`src/rtl/muldiv_unit_if.sv`:
```
// Request/response bundle for the iterative multiply/divide unit.
// The master drives requests and operands; the slave returns status and the HI/LO registers.
interface muldiv_unit_if #(
  parameter int WIDTH = 32
);
  logic             Start;
  logic [3:0]       Op;
  logic [WIDTH-1:0] A;
  logic [WIDTH-1:0] B;
  logic             Flush;
  logic             Busy;
  logic             Done;
  logic             DivByZero;
  logic [WIDTH-1:0] Hi;
  logic [WIDTH-1:0] Lo;

  modport master (
    output Start, Op, A, B, Flush,
    input  Busy, Done, DivByZero, Hi, Lo
  );

  modport slave (
    input  Start, Op, A, B, Flush,
    output Busy, Done, DivByZero, Hi, Lo
  );
endinterface

```
`src/rtl/muldiv_unit.sv`:
```
// Iterative MIPS-style HI/LO multiply/divide unit: WIDTH-cycle shift-add multiply or
// restoring divide on operand magnitudes, then a single sign-fix/accumulate cycle.
module muldiv_unit #(
  parameter int WIDTH = 32
) (
  input  logic         Clock,
  input  logic         nReset,
  muldiv_unit_if.slave bus
);

  localparam int CW = (WIDTH > 1) ? $clog2(WIDTH) : 1;

  typedef enum logic [1:0] {IDLE, RUN, FIX, DONE} state_t;

  state_t             state;
  logic [CW-1:0]      cnt;
  logic [2:0]         op_q;
  logic [WIDTH-1:0]   a_q;
  logic [WIDTH-1:0]   b_q;
  logic [WIDTH-1:0]   opnd;
  logic [2*WIDTH-1:0] prod;
  logic [WIDTH-1:0]   hi_q;
  logic [WIDTH-1:0]   lo_q;
  logic               busy_q;
  logic               done_q;
  logic               dbz_q;

  assign bus.Busy      = busy_q;
  assign bus.Done      = done_q;
  assign bus.DivByZero = dbz_q;
  assign bus.Hi        = hi_q;
  assign bus.Lo        = lo_q;

  // Operand magnitudes at issue; Op[0]=0 marks the signed variants.
  logic             in_signed;
  logic [WIDTH-1:0] mag_a;
  logic [WIDTH-1:0] mag_b;

  always_comb begin
    in_signed = ~bus.Op[0];
    mag_a     = (in_signed && bus.A[WIDTH-1]) ? -bus.A : bus.A;
    mag_b     = (in_signed && bus.B[WIDTH-1]) ? -bus.B : bus.B;
  end

  // prod holds {upper, lower}: product accumulator with multiplier in the low half,
  // or {remainder, quotient-with-remaining-dividend-bits} for division.
  logic               is_div_q;
  logic               signed_q;
  logic [WIDTH:0]     add_sum;
  logic [WIDTH:0]     shifted;
  logic [WIDTH:0]     diff;
  logic [2*WIDTH-1:0] prod_nxt;

  always_comb begin
    is_div_q = (op_q[2:1] == 2'b01);
    signed_q = ~op_q[0];
    add_sum  = {1'b0, prod[2*WIDTH-1:WIDTH]} + (prod[0] ? {1'b0, opnd} : '0);
    shifted  = {prod[2*WIDTH-1:WIDTH], prod[WIDTH-1]};
    diff     = shifted - {1'b0, opnd};
    prod_nxt = {add_sum, prod[WIDTH-1:1]};
    if (is_div_q) begin
      // A borrow out of the trial subtraction means the divisor did not fit.
      if (!diff[WIDTH]) prod_nxt = {diff[WIDTH-1:0], prod[WIDTH-2:0], 1'b1};
      else              prod_nxt = {shifted[WIDTH-1:0], prod[WIDTH-2:0], 1'b0};
    end
  end

  logic [2*WIDTH-1:0] prod_s;
  logic [2*WIDTH-1:0] acc_res;
  logic [WIDTH-1:0]   q_s;
  logic [WIDTH-1:0]   r_s;
  logic [WIDTH-1:0]   hi_nxt;
  logic [WIDTH-1:0]   lo_nxt;

  always_comb begin
    prod_s  = (signed_q && (a_q[WIDTH-1] ^ b_q[WIDTH-1])) ? -prod : prod;
    q_s     = (signed_q && (a_q[WIDTH-1] ^ b_q[WIDTH-1])) ? -prod[WIDTH-1:0] : prod[WIDTH-1:0];
    r_s     = (signed_q && a_q[WIDTH-1]) ? -prod[2*WIDTH-1:WIDTH] : prod[2*WIDTH-1:WIDTH];
    acc_res = op_q[1] ? ({hi_q, lo_q} - prod_s) : ({hi_q, lo_q} + prod_s);
    if (is_div_q) begin
      if (b_q == '0) begin
        hi_nxt = a_q;
        lo_nxt = '1;
      end else begin
        hi_nxt = r_s;
        lo_nxt = q_s;
      end
    end else if (op_q[2]) begin
      {hi_nxt, lo_nxt} = acc_res;
    end else begin
      {hi_nxt, lo_nxt} = prod_s;
    end
  end

  always_ff @(posedge Clock or negedge nReset) begin
    if (!nReset) begin
      state  <= IDLE;
      cnt    <= '0;
      op_q   <= '0;
      a_q    <= '0;
      b_q    <= '0;
      opnd   <= '0;
      prod   <= '0;
      hi_q   <= '0;
      lo_q   <= '0;
      busy_q <= 1'b0;
      done_q <= 1'b0;
      dbz_q  <= 1'b0;
    end else begin
      done_q <= 1'b0;
      dbz_q  <= 1'b0;
      if (bus.Flush) begin
        state  <= IDLE;
        cnt    <= '0;
        busy_q <= 1'b0;
      end else begin
        case (state)
          IDLE, DONE: begin
            state  <= IDLE;
            busy_q <= 1'b0;
            if (bus.Start) begin
              if (!bus.Op[3]) begin
                op_q   <= bus.Op[2:0];
                a_q    <= bus.A;
                b_q    <= bus.B;
                opnd   <= mag_b;
                prod   <= {{WIDTH{1'b0}}, mag_a};
                cnt    <= '0;
                state  <= RUN;
                busy_q <= 1'b1;
              end else if (bus.Op[3:1] == 3'b100) begin
                if (bus.Op[0]) lo_q <= bus.A;
                else           hi_q <= bus.A;
                done_q <= 1'b1;
              end
            end
          end
          RUN: begin
            prod <= prod_nxt;
            cnt  <= cnt + 1'b1;
            if (cnt == CW'(WIDTH - 1)) state <= FIX;
          end
          FIX: begin
            hi_q   <= hi_nxt;
            lo_q   <= lo_nxt;
            state  <= DONE;
            busy_q <= 1'b0;
            done_q <= 1'b1;
            dbz_q  <= is_div_q && (b_q == '0);
          end
          default: begin
            state  <= IDLE;
            busy_q <= 1'b0;
          end
        endcase
      end
    end
  end

endmodule

```
`src/flat_wrapper.sv`:
```
// flat-port wrapper written by rule: the top's interface ports become plain ports
module muldiv_unit_flat 
#(
  parameter int WIDTH = 32
)
  (Clock, nReset, bus_Start, bus_Op, bus_A, bus_B, bus_Flush, bus_Busy, bus_Done, bus_DivByZero, bus_Hi, bus_Lo);
  muldiv_unit_if #(.WIDTH(WIDTH)) bus_i ();
  input  logic Clock;
  input  logic nReset;
  input wire logic [$bits(bus_i.Start)-1:0] bus_Start;
  input wire logic [$bits(bus_i.Op)-1:0] bus_Op;
  input wire logic [$bits(bus_i.A)-1:0] bus_A;
  input wire logic [$bits(bus_i.B)-1:0] bus_B;
  input wire logic [$bits(bus_i.Flush)-1:0] bus_Flush;
  output wire logic [$bits(bus_i.Busy)-1:0] bus_Busy;
  output wire logic [$bits(bus_i.Done)-1:0] bus_Done;
  output wire logic [$bits(bus_i.DivByZero)-1:0] bus_DivByZero;
  output wire logic [$bits(bus_i.Hi)-1:0] bus_Hi;
  output wire logic [$bits(bus_i.Lo)-1:0] bus_Lo;
  assign bus_i.Start = bus_Start;
  assign bus_i.Op = bus_Op;
  assign bus_i.A = bus_A;
  assign bus_i.B = bus_B;
  assign bus_i.Flush = bus_Flush;
  assign bus_Busy = bus_i.Busy;
  assign bus_Done = bus_i.Done;
  assign bus_DivByZero = bus_i.DivByZero;
  assign bus_Hi = bus_i.Hi;
  assign bus_Lo = bus_i.Lo;
  muldiv_unit #(.WIDTH(WIDTH)) u_core (.Clock(Clock), .nReset(nReset), .bus(bus_i));
endmodule
```
`config.mk`:
```
export PLATFORM = asap7
export DESIGN_NAME = muldiv_unit_flat
export DESIGN_NICKNAME = d
export VERILOG_FILES = /design/src/rtl/muldiv_unit_if.sv /design/src/rtl/muldiv_unit.sv /design/src/flat_wrapper.sv
export SDC_FILE = /design/constraint.sdc
export NUM_CORES = 1
export LEC_CHECK = 0
export BUFFER_PORTS_ARGS = -buffer_cell BUFx2_ASAP7_75t_R
export CAP_MARGIN = 20
export CORE_MARGIN = 1.2
export CORE_UTILIZATION = 57
export CORNER = BC
export DETAILED_ROUTE_END_ITERATION = 10
export GPL_ROUTABILITY_DRIVEN = 0
export PLACE_DENSITY_LB_ADDON = 0.08
export SYNTH_ARGS = -nofsm -noshare
export SYNTH_HDL_FRONTEND = slang
export SYNTH_SLANG_ARGS = --single-unit
```
`constraint.sdc`:
```
# times in ps, capacitances in fF
create_clock -name Clock -period 628 [get_ports Clock]
set_input_delay 62.8 -clock Clock [delete_from_list [all_inputs] [get_ports Clock]]
set_output_delay 62.8 -clock Clock [all_outputs]
set_load 1 [all_outputs]
```
* After elaboration in Yosys (flattened, before gate mapping)
Cells that the tools add are included.
Operators by class: magnitude comparators 0, shift-type cells 0, equality and inequality tests 15, $add $sub $neg 10, multiply operators 0, reduce and logical (&&, ||, !) cells 17, bitwise operators 5, div/mod/pow operators 0, mux-type cells 48
Operator list (number):
- two-way mux 32 bit | 19
- two-way mux 64 bit | 6
- negator 32 bit | 4
- case mux 32 bit (2 select lines) | 2
- case mux 64 bit (2 select lines) | 1
- adder 64 bit | 1
- negator 64 bit | 1
- subtractor 64 bit | 1
- adder 32 x 33 -> 33 bit | 1
- subtractor 33 x 32 -> 33 bit | 1
- logical NOT 32 bit | 1
- two-way mux 5 bit | 3
- AND reduction 6 bit | 2
- two-way mux 1 bit | 10
- inequality test 2 bit, second input constant | 5
- case mux 5 bit (2 select lines) | 1
- AND reduction 4 bit | 2
- two-way mux 2 bit | 3
- inequality test 3 bit, second input constant | 2
- case mux 2 bit (3 select lines) | 1
- nonzero test 3 bit | 2
- adder 5 x 1 -> 5 bit, second input constant | 1
- equality test 5 bit, second input constant | 1
- logical AND 1 bit | 5
- other kinds (12) | 19
Storage, ports and cells: ROM bits 0, RAM bits 0, register bits 237, output and inout port bits 67, latch bits 0, input bits 72, memories kept 0, word-level logic and storage cells 107

* Depth between registers and ports, before layout
Gate-level depths: netlist of run 1.
depth after elaboration 8, mapped depth 25, mapped depth without buffers 19

* Worst setup path after synthesis of run 1
No wires, ideal clock.
path type register -> register, from reg u_core.prod[0], to reg u_core.prod[62], slack 4.0 ps, library setup time 5.9 ps, cell stages (with the launch flop) 26, buffers on the path 7, data required time 622.1 ps, clock period less this slack 624.0 ps, data arrival time 618.1 ps, path through DFFASRHQNx1 -> BUFx2 -> BUFx2 -> BUFx2 -> BUFx2 -> BUFx2 -> BUFx2 -> BUFx2 -> OR3x1 -> FAx1 -> FAx1 -> OR2x2 -> AO21x1 -> AO21x1 -> AOI221x1 -> AOI21x1 -> OAI22x1 -> AO221x1 -> AOI21x1 -> OR4x1 -> AND4x1 -> OA22x2 -> OR3x1 -> AND4x1 -> XNOR2x2 -> AO222x2
On the way: longest elaborated chain between the ends 4
RTL lines:
- start, declared | line muldiv_unit.sv:21 | logic [2*WIDTH-1:0] prod;
- start signal, assigned | line muldiv_unit.sv:127 | prod <= {{WIDTH{1'b0}}, mag_a};
- start signal, assigned | line muldiv_unit.sv:139 | prod <= prod_nxt;
- two-way mux 32 bit | line muldiv_unit.sv:57 | add_sum = {1'b0, prod[2*WIDTH-1:WIDTH]} + (prod[0] ? {1'b0, opnd} : '0);
- adder 32 x 33 -> 33 bit | line muldiv_unit.sv:57
- two-way mux 64 bit | line muldiv_unit.sv:61 | if (is_div_q) begin
- case mux 64 bit (2 select lines) | line muldiv_unit.sv:117 | case (state)
Every way passes these cells. A chain may end at the register's enable or synchronous reset.

* Worst setup path in the final report of run 1
from reg u_core.a_q[31], to reg u_core.hi_q[31], in the netlist u_core.bus.Hi[31]
On the way: longest elaborated chain between the ends 8, elaborated cells between the ends (all ways) 12, those cells by class 2 x add/sub; 7 x mux; 1 x bitwise; 2 x reduce/logical
RTL lines:
- start, declared | line muldiv_unit.sv:18 | logic [WIDTH-1:0] a_q;
- start signal, assigned | line muldiv_unit.sv:124 | a_q <= bus.A;
- bitwise XOR 1 bit | line muldiv_unit.sv:76 | prod_s = (signed_q && (a_q[WIDTH-1] ^ b_q[WIDTH-1])) ? -prod : prod;
- logical AND 1 bit | line muldiv_unit.sv:76
- two-way mux 64 bit | line muldiv_unit.sv:76
- adder 64 bit / subtractor 64 bit (equally long branches) | line muldiv_unit.sv:79 | acc_res = op_q[1] ? ({hi_q, lo_q} - prod_s) : ({hi_q, lo_q} + prod_s);
- two-way mux 64 bit | line muldiv_unit.sv:79
- two-way mux 32 bit | line muldiv_unit.sv:88 | end else if (op_q[2]) begin
- two-way mux 32 bit * | line muldiv_unit.sv:80 | if (is_div_q) begin
- case mux 32 bit (2 select lines) * | line muldiv_unit.sv:117
- end signal, assigned | line muldiv_unit.sv:133 | else hi_q <= bus.A;
- end signal, assigned | line muldiv_unit.sv:144 | hi_q <= hi_nxt;
- end, declared | line muldiv_unit.sv:22 | logic [WIDTH-1:0] hi_q;
Mark *: on every way between the ends. The rest lies on a longest branch, timed or not.

==> impl_metrics.csv, run 1 <==
group,metric,value,unit
status,outcome,"finished clean",
flow_run,max-cap-violations,0,
synthesis,syn_inst,3465,
worst_setup_path,cp_slowest_cell,"DFFASRHQNx1",
routing,routedWlPerCell,3.313,um
worst_setup_path,endpoint_kind,"register",
global_routing,grt_max_degree,83,
floorplanning,dieWidth,29.59,um
routing,firstDrtPassIters,5,
routing,route.m4.wl,2.091,mm
floorplanning,std_cell_rows,100,
clock_tree,clkLatencyLatePin,72,ps
layout,drive_gt1_frac,0.3820,
clock_tree,cts_buffer_depth,3,
timing,slew_violations,0,
worst_setup_path,worstPathArrival,634,ps
floorplanning,core-area,731.9,um^2
worst_setup_path,path_class,"register to register",
place,dp_hpwl,9.812,mm
place,place_area,434.3,um^2
layout,finish.instance_area,441.8,um^2
routing,routed_via_density,9.264,
clock_tree,numCtsBuffers,17,
routing,drtIter0Drc,1153,
clock_tree,cts.sinks,236,
worst_setup_path,critical_path.max_fanout,41,
timing,finalCritPeriodShare,0.9119,
clock_tree,cts_root_buf,"BUFx8",
routing,routed_wl,12.95,mm
routing,drc,0,
timing,finalHoldViolations,0,
worst_setup_path,timing.critical_path.buf_inv,1,
min_path,hold_path_class,"input port to async pin",
timing,tns,0,ps
timing,finalClockSkew,9.622,ps
worst_setup_path,cp_slowest_stage_delay,57,ps
clock_tree,path_clk_slew,13,ps
timing,rsz0062_at_grt,"false",
synthesis,syn_area_per_cell,0.1216,um^2
floorplanning,io_pins,139,
timing,period_minus_slack,572.7,ps
routing,ant_nets,0,
worst_setup_path,r2r_slack,55,ps
worst_setup_path,cp_cell_sequence,"XOR2x2 > AO21x1 > AND2x2 > BUFx6f > AO31x2 > XNOR2x2 > NAND2x1 > AND2x2 > OR4x1 > OR4x1 > OR5x1 > OA33x2 > OA211x2 > OR3x1 > OA31x2 > OA21x2",
timing,setup_viol,0,
synthesis,synth-seq-cells,236,
layout,n_fill_cell,4096,
synthesis,synth.distinct_cells,49,
clock_tree,cts_resized,0,
routing,vias,36200,
floorplanning,die_h,29.59,um
global_routing,grt_use_total,0.1703,
floorplanning,start_util,0.5757,
global_routing,grt_pass1_wl,18.52,mm
global_routing,overflow,0,
layout,diodes,0,
timing,tightest_slew,272.0,ps
layout,nNetsFinal,3723,
worst_setup_path,start_kind,"register",
routing,dr_wl_m3,6.018,mm
synthesis,async_flop_share,1.000,
routing,m2Wirelength,4.358,mm
synthesis,ys_seq_area_frac,0.2123,
floorplanning,dieArea,875.4,um^2
synthesis,ys_warn_count,1,
clock_tree,h-tree-depth,1,
timing,hold_ws,5.542,ps
place,io_buffer_count,138,
worst_setup_path,cp.required,689,ps
timing,fmax,1746,MHz
synthesis,mappedNetlistArea,421.3,um^2
timing,relSlewSlack,0.1501,
layout,area_growth,4.858,%
synthesis,ys.flop_type,"DFFASRHQNx1",
worst_setup_path,critPathTopFamily,"compound AO/OA/AOI/OAI gates",
global_routing,grt_pass1_vias,31040,
clock_tree,cts_tree,"built",
## final timing paths
path | from | to | depth (start not counted)
worst max-delay path | u_core.a_q[31] | u_core.bus.Hi[31] | 16
worst min-delay path | nReset | u_core.bus.Hi[27] | 2
worst max register to register | u_core.a_q[31] | u_core.bus.Hi[31] | 16
worst min register to register | u_core.a_q[3] | u_core.a_q[3] | 2
max in group asynchronous | nReset | u_core.a_q[5] | 3
min in group Clock | bus_B[17] | u_core.b_q[17] | 2
## metrics by stage
step	setup WS [ps]	util	instances
final	55.31	0.6036	3908
after global routing	61.15	0.6036	3908
after CTS	83.08	0.6033	3907
after global placement	98.06	0.5933	3876
after floorplan	3.964	-	3700
after detailed placement	93.33	0.5933	3876
## cell families (layout without fill, tap and decap cells)
kind of cell | count (synthesis) | after routing | synth area share
AOI/OAI and AO/OA | 1123 | 1123 | 0.2893
xor gates and xnor gates | 402 | 402 | 0.1531
adders and majority gates | 100 | 100 | 0.03201
buffers and inverters | 477 | 434 | 0.06765
DFF | 236 | 236 | 0.2123
other | 1 | 236 | 0.0001038
and+or+nand+nor | 1126 | 1126 | 0.2456
## metal layers
layer  part of all wire  track usage
M7                    0            0
M2                 0.34       0.3972
M4                 0.16      0.06482
M6               0.0014    0.0007024
M5                0.036      0.03622
M3                 0.46       0.3352
## cell type report
| class | instances | area [um^2] | area share |
|---|---|---|---|
| Sequential cell | 236 | 89.46 | 0.2025 |
| Tap cell | 251 | 7.319 | 0.01657 |
| Multi-Input combinational cell | 2751 | 303.4 | 0.6868 |
| Clock inverter | 3 | 0.5686 | 0.001287 |
| Clock buffer | 27 | 6.634 | 0.01502 |
| Tie cell | 236 | 10.32 | 0.02336 |
| Timing Repair Buffer | 179 | 14.20 | 0.03214 |
| Inverter | 225 | 9.856 | 0.02231 |
## cell usage after synthesis (11+ instances only)
| master | instances | share of area |
|---|---|---|
| AND2x2 | 179 | 0.037 |
| AND3x1 | 148 | 0.031 |
| AND4x1 | 77 | 0.019 |
| AND5x1 | 22 | 0.0061 |
| AO21x1 | 469 | 0.097 |
| AO221x1 | 63 | 0.022 |
| AO22x1 | 12 | 0.0037 |
| AO32x1 | 46 | 0.013 |
| AOI211x1 | 15 | 0.0062 |
| AOI21x1 | 52 | 0.014 |
| BUFx2 | 244 | 0.042 |
| DFFASRHQNx1 | 236 | 0.21 |
| INVx1 | 225 | 0.023 |
| MAJx2 | 95 | 0.030 |
| NAND2x1 | 163 | 0.034 |
| NAND3x1 | 14 | 0.0053 |
| NOR2x1 | 156 | 0.032 |
| OA211x2 | 98 | 0.027 |
| OA21x2 | 226 | 0.055 |
| OAI21x1 | 64 | 0.018 |
| OAI22x1 | 17 | 0.0059 |
| OR2x2 | 134 | 0.028 |
| OR3x1 | 171 | 0.036 |
| OR4x1 | 35 | 0.0085 |
| OR5x1 | 11 | 0.0030 |
| XNOR2x2 | 331 | 0.13 |
| XOR2x2 | 69 | 0.026 |
## state kept, by name, summed over array words and instances, names as in the netlist
register,flops
u_core.state,2
u_core.op_q,3
u_core.bus.Busy,1
u_core.cnt,5
u_core.b_q,31
u_core.opnd,32
u_core.prod,64
u_core.a_q,32
u_core.bus.Hi,32
u_core.bus.Lo,32
u_core.bus.DivByZero,1
u_core.bus.Done,1
## placed cells by master (no fill, tap or decap), types with 9 or more instances in the layout
master       Yosys  routed
AO21x1         469     469
XNOR2x2        331     331
DFFASRHQNx1    236     236
TIEHIx1          1     236
OA21x2         226     226
INVx1          225     224
AND2x2         179     179
OR3x1          171     171
NAND2x1        163     162
NOR2x1         156     155
AND3x1         148     148
BUFx2          244     141
OR2x2          134     134
OA211x2         98      98
MAJx2           95      95
AND4x1          77      77
XOR2x2          69      69
OAI21x1         64      64
AO221x1         63      63
AOI21x1         52      52
AO32x1          46      46
OR4x1           35      35
BUFx3            5      33
AND5x1          22      22
OAI22x1         17      17
AOI211x1        15      15
NAND3x1         14      14
BUFx16f          0      14
AO22x1          12      12
OR5x1           11      11
AO31x2          10      10
AOI22x1         10      10
OA22x2          10      10
OA31x2           9       9
## timing repair
item                                   in CTS  in global routing
setup buffers                               0                  0
hold buffers                                1                  0
endpoints found under the hold margin       2                  0
setup endpoints to repair                   0                  0
Power of run 1 is left out: the tool's default activity adds up to more than one toggle a clock period on the data nets, which glitch-free logic cannot reach.
==> inputs of run 2 (changes only) <==
--- a/config.mk
+++ b/config.mk
@@ -12,6 +12,7 @@
 export CORNER = BC
 export DETAILED_ROUTE_END_ITERATION = 10
 export GPL_ROUTABILITY_DRIVEN = 0
+export HOLD_SLACK_MARGIN = 10.0
 export PLACE_DENSITY_LB_ADDON = 0.08
 export SYNTH_ARGS = -nofsm -noshare
 export SYNTH_HDL_FRONTEND = slang
==> impl_metrics.csv, run 2 (synthesis gave the netlist of run 1 again) <==
group,metric,value,unit
status,outcome,"finished clean",
clock_tree,path_clk_slew,14,ps
floorplanning,start_util,0.5757,
layout,stdcell_count,3939,
floorplanning,die_h,29.59,um
layout,final_cell_mix,"AO21x1, XNOR2x2, DFFASRHQNx1, TIEHIx1, OA21x2",
place,dp.cells,3876,
timing,hold_ws,16.27,ps
layout,largest_register,"u_core.prod",
routing,firstDrtPassIters,5,
worst_setup_path,path_class,"register to register",
layout,final_common_cell,"AO21x1",
timing,period_minus_slack,565.9,ps
clock_tree,numCtsBuffers,17,
clock_tree,cts_hold_buf,31,
worst_setup_path,endpoint_kind,"register",
routing,ant_nets,0,
routing,vias,36300,
place,io_buffer_count,138,
timing,slew_violations,0,
global_routing,grt_pass1_wl,18.59,mm
global_routing,grt_use_total,0.1708,
worst_setup_path,crit_path_start,"u_core.a_q[31]",
clock_tree,cts_buffer_depth,3,
timing,tns,0,ps
floorplanning,io_pins,139,
min_path,min-delay-start,"bus_Op[1]",
routing,routed_wl,12.98,mm
global_routing,top_usage_layer,"M2",
floorplanning,dieWidth,29.59,um
clock_tree,cts_tree,"built",
flow_run,max-cap-violations,0,
clock_tree,cts_resized,0,
routing,drtIter0Drc,1141,
place,dp_hpwl,9.812,mm
timing,finalCritPeriodShare,0.9012,
global_routing,grt_pass1_vias,31210,
routing,drc,0,
timing,relSlewSlack,0.04913,
timing,fmax,1767,MHz
worst_setup_path,critical_path.max_fanout,41,
worst_setup_path,start_kind,"register",
clock_tree,cts_setup_buffers,0,
global_routing,gr-usage-m2,0.3977,
worst_setup_path,worstPathArrival,627,ps
layout,largest_reg_flops,64,
floorplanning,core-area,731.9,um^2
global_routing,overflow,0,
layout,drive_gt1_frac,0.3872,
layout,area_growth,5.395,%
clock_tree,clkLatencyLatePin,72,ps
clock_tree,cts.sinks,236,
timing,finalClockSkew,9.832,ps
global_routing,grt_max_degree,83,
timing,finalHoldViolations,0,
floorplanning,std_cell_rows,100,
worst_setup_path,cp.required,689,ps
layout,nNetsFinal,3754,
routing,routed_via_density,9.216,
worst_setup_path,crit-reg2reg-launch,"u_core.a_q[31]",
routing,routedWlPerCell,3.296,um
floorplanning,dieArea,875.4,um^2
timing,setup_viol,0,
timing,tightest_slew,304.3,ps
min_path,hold_path_class,"input port to register",
global_routing,grtUsagem4,0.06407,
layout,diodes,0,
timing,rsz0062_at_grt,"false",
global_routing,gr-usage-m3,0.3378,
clock_tree,h-tree-depth,1,
clock_tree,cts_root_buf,"BUFx8",
-- run 2: changes by cell type in the layout (fill, tap and decap cells not counted), sizes merged --
| cell | delta |
|---|---|
| BUF | +31 |
-- run 2: worst max-delay path, stage by stage (launching register included) --
cell and delay (ps):
DFFASRHQNx1 57, XOR2x2 50, AO21x1 52, AND2x2 24, BUFx6f 18, AO31x2 40
XNOR2x2 25, NAND2x1 8, AND2x2 21, OR4x1 33, OR4x1 33, OR5x1 33
OA33x2 31, OA211x2 30, OR3x1 22, OA31x2 17, OA21x2 18
-- run 2: area by class of cell --
type,count,area (um^2)
clock buffer,27,6.634
tie,236,10.32
multi-input combinational,2751,303.4
tap,251,7.319
inverter,225,9.856
sequential,236,89.46
timing repair buffer,210,16.46
fill,4085,287.9
clock inverter,3,0.5686
-- run 2: path summary, 6_finish.rpt --
check | end | slack [ps] | cells past startpoint
max in group asynchronous | u_core.a_q[5] | 423 | 4
min in group asynchronous | u_core.bus.Hi[27] | 17 | 3
worst max-delay path | u_core.bus.Hi[31] | 62 | 16
worst min-delay path | u_core.op_q[1] | 16 | 3
worst min register to register | u_core.a_q[3] | 48 | 2
worst max register to register | u_core.bus.Hi[31] | 62 | 16
-- run 2: routing by layer --
layer	vias up	part of all wire	routed length, um
M3	3451	0.46	6023
M5	16	0.038	489
M7	-	0	0
M1	12450	-	-
M6	0	0.0016	21
M2	19960	0.33	4349
M4	425	0.16	2100
-- run 2: stage by stage --
step / utilization / worst slack (ps) / instance area (um^2)
4_1_cts: 0.6063 / 83.08 / 443.7
3_3_place_gp: 0.5933 / 98.06 / 434.3
3_5_place_dp: 0.5933 / 93.33 / 434.3
6_report: 0.6067 / 62.05 / 444.1
2_1_floorplan: - / 3.964 / 431.6
5_1_grt: 0.6067 / 61.15 / 444.1
Power of run 2 is left out for the same reason.
==> inputs of run 3 (changes only) <==
--- a/config.mk
+++ b/config.mk
@@ -8,8 +8,9 @@
 export BUFFER_PORTS_ARGS = -buffer_cell BUFx2_ASAP7_75t_R
 export CAP_MARGIN = 20
 export CORE_MARGIN = 1.2
-export CORE_UTILIZATION = 57
+export CORE_UTILIZATION = 32
 export CORNER = BC
+export CTS_CLUSTER_DIAMETER = 8
 export DETAILED_ROUTE_END_ITERATION = 10
 export GPL_ROUTABILITY_DRIVEN = 0
 export HOLD_SLACK_MARGIN = 10.0
==> impl_metrics.csv, run 3 (synthesis gave the netlist of run 1 again) <==
group,metric,value,unit
status,outcome,"finished clean",
layout,largest_register,"u_core.prod",
worst_setup_path,worstPathArrival,618,ps
routing,drc,0,
clock_tree,numCtsBuffers,38,
clock_tree,clkLatencyLatePin,75,ps
floorplanning,core-area,0.001301,mm^2
layout,final_cell_mix,"AO21x1, XNOR2x2, DFFASRHQNx1, TIEHIx1, OA21x2",
clock_tree,cts_setup_buffers,0,
min_path,holdPathStages,2,
worst_setup_path,timing.rr.end,"u_core.bus.Hi[31]",
clock_tree,cts_root_buf,"BUFx8",
floorplanning,dieWidth,38.69,um
global_routing,grt_max_degree,75,
routing,firstDrtPassIters,4,
floorplanning,dieArea,0.001497,mm^2
routing,drtIter0Drc,783,
worst_setup_path,r2r_slack,73,ps
layout,area_growth,8.935,%
worst_setup_path,reg2reg_depth,15,
timing,fmax,1802,MHz
min_path,min-delay-start,"bus_A[0]",
global_routing,grt_pass1_vias,29870,
place,dp_hpwl,11.62,mm
clock_tree,cts_tree,"built",
floorplanning,start_util,0.3238,
timing,period_minus_slack,555.0,ps
routing,routedWlPerCell,3.731,um
clock_tree,cts.sinks,236,
worst_setup_path,critPathTopFamily,"simple AND/OR/NAND/NOR gates",
timing,relSlewSlack,0.2089,
timing,rsz0062_at_grt,"false",
routing,vias,35650,
clock_tree,path_clk_slew,11,ps
floorplanning,std_cell_rows,133,
global_routing,grt_pass1_wl,21.03,mm
layout,nNetsFinal,3819,
timing,finalHoldViolations,0,
min_path,hold_path_class,"input port to register",
global_routing,grt_use_total,0.1186,
worst_setup_path,crit-reg2reg-launch,"u_core.prod[1]",
layout,largest_reg_flops,64,
worst_setup_path,cp.required,691,ps
timing,tightest_slew,253.1,ps
timing,slew_violations,0,
routing,routed_via_density,8.685,
routing,routed_wl,15.31,mm
worst_setup_path,critical_path.max_fanout,18,
worst_setup_path,timing.critical_path.buf_inv,0,
worst_setup_path,endpoint_kind,"register",
layout,final_common_cell,"AO21x1",
min_path,holdPathEnd,"u_core.a_q[0]",
floorplanning,die_h,38.69,um
worst_setup_path,cp_slowest_stage_delay,59,ps
flow_run,max-cap-violations,0,
timing,finalClockSkew,8.659,ps
timing,hold_ws,18.47,ps
timing,finalCritPeriodShare,0.8837,
place,io_buffer_count,138,
layout,diodes,0,
worst_setup_path,start_kind,"register",
timing,setup_viol,0,
global_routing,overflow,0,
floorplanning,io_pins,139,
clock_tree,cts_buffer_depth,3,
routing,ant_nets,0,
clock_tree,h-tree-depth,2,
layout,drive_gt1_frac,0.4007,
worst_setup_path,path_class,"register to register",
worst_setup_path,cp_cell_sequence,"AND4x2 > AND5x2 > AND5x2 > AND4x2 > NOR2x2 > XNOR2x1 > XNOR2x1 > OR4x1 > OR4x1 > OR5x1 > OA33x2 > OA211x2 > OR3x1 > OA31x2 > OA21x2",
worst_setup_path,cp_slowest_cell,"DFFASRHQNx1",
timing,tns,0,ps
[run 3: how the worst max path moves through the flow]
| stage | start | end | cells after the start |
|---|---|---|---|
| 2_1_floorplan | u_core.prod[0] | u_core.prod[62] | 25 |
| 3_3_place_gp | u_core.prod[1] | u_core.bus.Hi[31] | 15 |
| 3_5_place_dp | u_core.prod[1] | u_core.bus.Hi[31] | 15 |
| 4_1_cts | u_core.prod[1] | u_core.bus.Hi[31] | 15 |
| 5_1_grt | u_core.prod[1] | u_core.bus.Hi[31] | 15 |
| 6_report | u_core.prod[1] | u_core.bus.Hi[31] | 15 |
[run 3: per-layer routing]
metal	global-route usage	vias to the layer above	routed length, um
M1	-	12590	-
M4	0.03120	228	1331
M7	0	-	0
M3	0.2244	2002	6958
M2	0.3029	20820	6665
M6	0	0	2
M5	0.02075	4	356
[run 3: layout make-up]
type | count | area [um^2]
Clock buffer | 57 | 14.64
Tie cell | 236 | 10.32
Multi-Input combinational cell | 2751 | 303.4
Clock inverter | 12 | 1.793
Sequential cell | 236 | 89.46
Timing Repair Buffer | 254 | 19.76
Inverter | 225 | 9.856
Fill cell | 6740 | 842.2
Tap cell | 333 | 9.710
[run 3: what timing repair did]
| action | in CTS | in global routing |
|---|---|---|
| endpoints found under the hold margin | 55 | 0 |
| resized for setup | 0 | 0 |
| hold buffers | 62 | 0 |
[run 3: metrics by stage]
stage / setup slack (ps) / instances / util / instance area [um^2]
floorplan: 3.964 / 3700 / - / 431.6
global placement: 92.37 / 3971 / 0.3364 / 437.7
detailed placement: 90.07 / 3973 / 0.3366 / 438.0
CTS: 80.98 / 4104 / 0.3527 / 459.0
global route: 64.56 / 4104 / 0.3527 / 459.0
finish: 73.04 / 4104 / 0.3527 / 459.0
Power of run 3 is left out for the same reason.
